<file path="src/rtl/wb_write_arbiter.sv">
// Writeback arbiter: merges the ALU path and a FIFO of MDU results into one
// registered register-file write per cycle, and tracks outstanding MDU destinations.
module wb_write_arbiter #(
  parameter int DEPTH  = 4,
  parameter int DATA_W = 32,
  parameter int ADDR_W = 5
) (
  input  logic                      clk,
  input  logic                      clr,
  input  logic                      alu_valid,
  input  logic [ADDR_W-1:0]         alu_rd,
  input  logic [DATA_W-1:0]         alu_data,
  output logic                      alu_ready,
  input  logic                      mdu_valid,
  input  logic [ADDR_W-1:0]         mdu_rd,
  input  logic [DATA_W-1:0]         mdu_data,
  output logic                      mdu_ready,
  input  logic                      issue_valid,
  input  logic [ADDR_W-1:0]         issue_rd,
  output logic                      reg_write,
  output logic [ADDR_W-1:0]         rd,
  output logic [DATA_W-1:0]         write_data,
  output logic [(1<<ADDR_W)-1:0]    busy,
  output logic [$clog2(DEPTH):0]    fifo_count
);

  localparam int PW = $clog2(DEPTH);
  localparam int NREG = 1 << ADDR_W;
  localparam logic [PW:0] FULL_CNT = (PW+1)'(DEPTH);

  logic [ADDR_W-1:0] fifo_rd_mem   [DEPTH];
  logic [DATA_W-1:0] fifo_data_mem [DEPTH];

  logic [PW-1:0]     wr_ptr_q, wr_ptr_d;
  logic [PW-1:0]     rd_ptr_q, rd_ptr_d;
  logic [PW:0]       count_q, count_d;
  logic [NREG-1:0]   busy_q, busy_d;
  logic              reg_write_q, reg_write_d;
  logic [ADDR_W-1:0] rd_q, rd_d;
  logic [DATA_W-1:0] data_q, data_d;

  logic              full;
  logic              empty;
  logic              enq;
  logic              deq;
  logic              alu_win;
  logic [ADDR_W-1:0] head_rd;
  logic [DATA_W-1:0] head_data;

  always_comb begin
    full      = (count_q == FULL_CNT);
    empty     = (count_q == '0);
    alu_ready = !full;
    mdu_ready = !full;
    head_rd   = fifo_rd_mem[rd_ptr_q];
    head_data = fifo_data_mem[rd_ptr_q];
    // rd==0 MDU results are handshaken but never stored
    enq       = mdu_valid && !full && (mdu_rd != '0);
    deq       = !empty && (full || !alu_valid);
    alu_win   = alu_valid && !full;
  end

  always_comb begin
    reg_write_d = 1'b0;
    rd_d        = rd_q;
    data_d      = data_q;
    unique case (1'b1)
      deq: begin
        reg_write_d = 1'b1;
        rd_d        = head_rd;
        data_d      = head_data;
      end
      alu_win: begin
        if (alu_rd != '0) begin
          reg_write_d = 1'b1;
          rd_d        = alu_rd;
          data_d      = alu_data;
        end
      end
      default: ;
    endcase
  end

  always_comb begin
    wr_ptr_d = enq ? wr_ptr_q + 1'b1 : wr_ptr_q;
    rd_ptr_d = deq ? rd_ptr_q + 1'b1 : rd_ptr_q;
    case ({enq, deq})
      2'b10:   count_d = count_q + 1'b1;
      2'b01:   count_d = count_q - 1'b1;
      default: count_d = count_q;
    endcase
  end

  always_comb begin
    busy_d = busy_q;
    if (deq)
      busy_d[head_rd] = 1'b0;
    // a new issue to the same register outranks the retiring clear
    if (issue_valid && (issue_rd != '0))
      busy_d[issue_rd] = 1'b1;
    busy_d[0] = 1'b0;
  end

  always_ff @(posedge clk) begin
    if (clr) begin
      wr_ptr_q    <= '0;
      rd_ptr_q    <= '0;
      count_q     <= '0;
      busy_q      <= '0;
      reg_write_q <= 1'b0;
      rd_q        <= '0;
      data_q      <= '0;
    end else begin
      wr_ptr_q    <= wr_ptr_d;
      rd_ptr_q    <= rd_ptr_d;
      count_q     <= count_d;
      busy_q      <= busy_d;
      reg_write_q <= reg_write_d;
      rd_q        <= rd_d;
      data_q      <= data_d;
    end
  end

  always_ff @(posedge clk) begin
    if (enq) begin
      fifo_rd_mem[wr_ptr_q]   <= mdu_rd;
      fifo_data_mem[wr_ptr_q] <= mdu_data;
    end
  end

  assign reg_write  = reg_write_q;
  assign rd         = rd_q;
  assign write_data = data_q;
  assign busy       = busy_q;
  assign fifo_count = count_q;

endmodule

</file>
<file path="config.mk">
export PLATFORM = asap7
export DESIGN_NAME = wb_write_arbiter
export DESIGN_NICKNAME = d
export VERILOG_FILES = /design/src/rtl/wb_write_arbiter.sv
export SDC_FILE = /design/constraint.sdc
export NUM_CORES = 1
export LEC_CHECK = 0
export ABC_AREA = 1
export ABC_CLOCK_PERIOD_IN_PS = 380
export BUFFER_PORTS_ARGS = -buffer_cell BUFx2_ASAP7_75t_R
export CAP_MARGIN = 10
export CORE_ASPECT_RATIO = 0.8
export CORE_UTILIZATION = 51
export CORNER = TC
export CTS_BUF_LIST = BUFx8_ASAP7_75t_R
export DETAILED_ROUTE_END_ITERATION = 6
export GPL_TIMING_DRIVEN = 0
export PLACE_DENSITY = 0.73
export SLEW_MARGIN = 25
export SYNTH_ARGS = -nofsm -noshare
export SYNTH_HDL_FRONTEND = slang
export SYNTH_SLANG_ARGS = --single-unit
</file>
<file path="constraint.sdc">
# times in ps, capacitances in fF
create_clock -name clk -period 380 [get_ports clk]
set_input_delay 76 -clock clk [delete_from_list [all_inputs] [get_ports clk]]
set_output_delay 76 -clock clk [all_outputs]
set_load 2 [all_outputs]
</file>
==> reports/results.txt <==
Run status - finished clean
Share of post-route cells with drive strength above 1 - 0.329
Area Overhead vs Synth - 13.4%
Top cells by area, synth - DFFHQNx1 (41%), NAND2x1 (10%), OA21x2 (8.4%)
Synth top area share - 0.409
Top-count cell post-synth - DFFHQNx1
Largest net degree at the start of global routing - 14
Drc violations - 0
Routed vias - 11662
Std cell rows - 58
DR pass1 iterations - 4
DP HPWL - 2.79 mm
Worst-case clock skew - 6.29 ps
Ports - 159
Distinct cells, synth - 27
Fillers - 1735
Fmax - 2980 MHz
Starting density of the core - 0.519
Net total in the final layout - 1545
Setup TNS - 0 ps
Die X - 21.9 um
Clk buf depth - 3
Mapped Area - 161 um2
Area share of xor/xnor cells in the synthesized design - 0.000995
Slew headroom - 0.633
Crit path max-delay family - flip-flops
Initial DRC count - 221
Total routed wirelength - 3.72 mm
Slowest cell on crit path - DFFHQNx1
Placed cells - 1547
Inserted Diodes - 0
# hold bufs at CTS - 0
Top_reg_cell synth - DFFHQNx1
Crit-path max FO - 4
Clock transition time at the flip-flop clock pins of the worst setup and hold paths - 15 ps
Synth Register Bits - 226
Cell area after placement - 176 um2
Post-synthesis adder-cell area fraction - 0
VDD IR max - 4520 uV
Crit Path Class - flip-flop to primary output
Core Box Area - 310 um2
Die ar. - 392 um2
Unrepaired setup endpoints after global routing - no
Synth async-reset ratio - 0
Vias in the first global route - 10358
# setup viols final - 0
Worst min-delay path category - primary input to flip-flop
Hold slack - 20.5 ps
Tot Pwr - 2.47 mW
Final setup margin - 44.5 ps
Port Buffer Count - 156
FF-to-FF Start - fifo_count[1]
Crit path arrival time - 260 ps
Critical path's most frequent cell - BUFx2
Max Cap Viol - 0
CP max stage delay - 71 ps
Simple-gate area share of the yosys netlist - 0.242
CP Data Required Time - 304 ps
Endpoints failing hold - 0
Post-Layout Inst Area - 183 um2
Fin util - 0.589
Static Leak - 159 nW
Inserted Clock Buffers - 28
Worst-Margin Slew - 117 ps
CTS Sinks - 226
Post-DR vias/cell - 7.30
H-tree level count - 1
HP Start - mdu_data[26]
Final Max Slew Viols - 0
Post_cts resized - 0
Dpl ws - 55.7 ps
Crit path buffers/inverters - 3
Crit share post-route - 0.883
Post-CTS setup buffers - 0
Post-Syn Instances - 1275
Total grt overflow - 0
CP Capture Type - primary output
Mapped Nets - 1359
GRT Overall Usage - 0.113
Post-DRT Antenna Nets - 0
CTS tree - built
Root buffer cell - BUFx8
Power per cell area - 13500 mW/mm2
Yosys top cell by area - DFFHQNx1
Sequence of cells on the critical path - NAND2x2, NOR2x2, INVx1, BUFx2, BUFx2
Mean post-synth cell area - 0.126 um2
Post-synthesis compound-gate area fraction - 0.273
Final cell count without fillers - 1597
Crit path launch - fifo_count[0]
Skew-Pair Late Insertion Delay - 84 ps
Commonest cells post-synth - DFFHQNx1 (226), NAND2x1 (193), OA21x2 (132)
Sequential area share after synthesis - 0.409
First-pass GRT wire length - 5.64 mm
GPL Wtd Cong - 0.587
Final Critical Period - 336 ps
Largest family of logic cells by synthesized area - compound AO/OA/AOI/OAI gates
Yosys warnings - 1
Worst setup SP type - flip-flop
Die Y - 17.9 um
Routed len/inst - 2.33 um
[worst paths after layout]
path                     endpoint  cells past startpoint  slack (ps)
min reg2reg               busy[6]                      3          63
max                     mdu_ready                      5          44
min          fifo_data_mem[3][26]                      2          21
max reg2reg        write_data[15]                      7          71
[power breakdown]
group | total (mW) | switching (mW) | internal, mW | leakage, nW
registers | 1.08 | 0.101 | 0.979 | 51.0
clock network | 0.571 | 0.253 | 0.318 | 8.89
logic | 0.819 | 0.435 | 0.385 | 99.0
[placed cells by master, fill, tap and decap left out]
master | netlist | layout
XOR2x2 | 1 | 1
INVx1 | 110 | 121
NOR2x1 | 73 | 73
NAND3x1 | 9 | 9
AND3x1 | 24 | 24
OR2x2 | 2 | 2
OR4x1 | 9 | 9
INVx3 | 1 | 3
TIELOx1 | 1 | 1
BUFx4f | 4 | 4
BUFx2 | 52 | 208
AND4x1 | 1 | 1
DFFHQNx1 | 226 | 226
INVx4 | 1 | 1
AO21x1 | 114 | 114
AND2x2 | 58 | 58
NAND2x1 | 193 | 193
OA21x2 | 132 | 132
BUFx8 | 0 | 35
OR3x1 | 47 | 47
INVx2 | 2 | 4
BUFx3 | 21 | 21
AOI21x1 | 90 | 90
OAI21x1 | 83 | 83
NAND2x2 | 10 | 10
BUFx6f | 6 | 6
OAI22x1 | 3 | 3
NOR2x2 | 2 | 2
[state kept, by name, summed over array words and instances (netlist names), named ones only]
name           count
fifo_data_mem    128
rd                 5
wr_ptr_q           2
rd_ptr_q           2
reg_write          1
write_data        32
busy              31
fifo_count         3
fifo_rd_mem       20
[area by class of cell]
type	instances	area [um2]	area share
inverter	114	5.09	0.0278
clock buffer	35	6.12	0.0335
tie	1	0.0437	0.000239
tap	116	3.38	0.0185
multi-input combinational	851	83.2	0.455
clock inverter	15	0.744	0.00407
buffer	83	6.97	0.0381
sequential	226	65.9	0.361
timing repair buffer	156	11.4	0.0622
[cells by family (layout without fill, tap and decap cells)]
family                    count (synthesis)  after routing
DFF                                     226            226
and+or+nand+nor                         428            428
AOI/OAI and AO/OA                       422            422
xor gates and xnor gates                  1              1
other                                     1              1
buffers and inverters                   197            403
[layer usage]
layer	vias to the layer above	wire length, um	track usage
M7	-	2	0
M6	2	0	0
M3	737	1490	0.189
M1	4541	-	-
M5	2	159	0.0305
M2	6246	1650	0.313
M4	134	419	0.0258
[worst register-to-register path: cells and delay by family, from the launching register on]
| family | cells | stage delay (ps) |
|---|---|---|
| buffers and inverters | 2 | 112 |
| DFF | 1 | 74 |
| and+or+nand+nor | 3 | 69 |
| AOI/OAI and AO/OA | 2 | 36 |
Power figures use the tool's default switching activity.
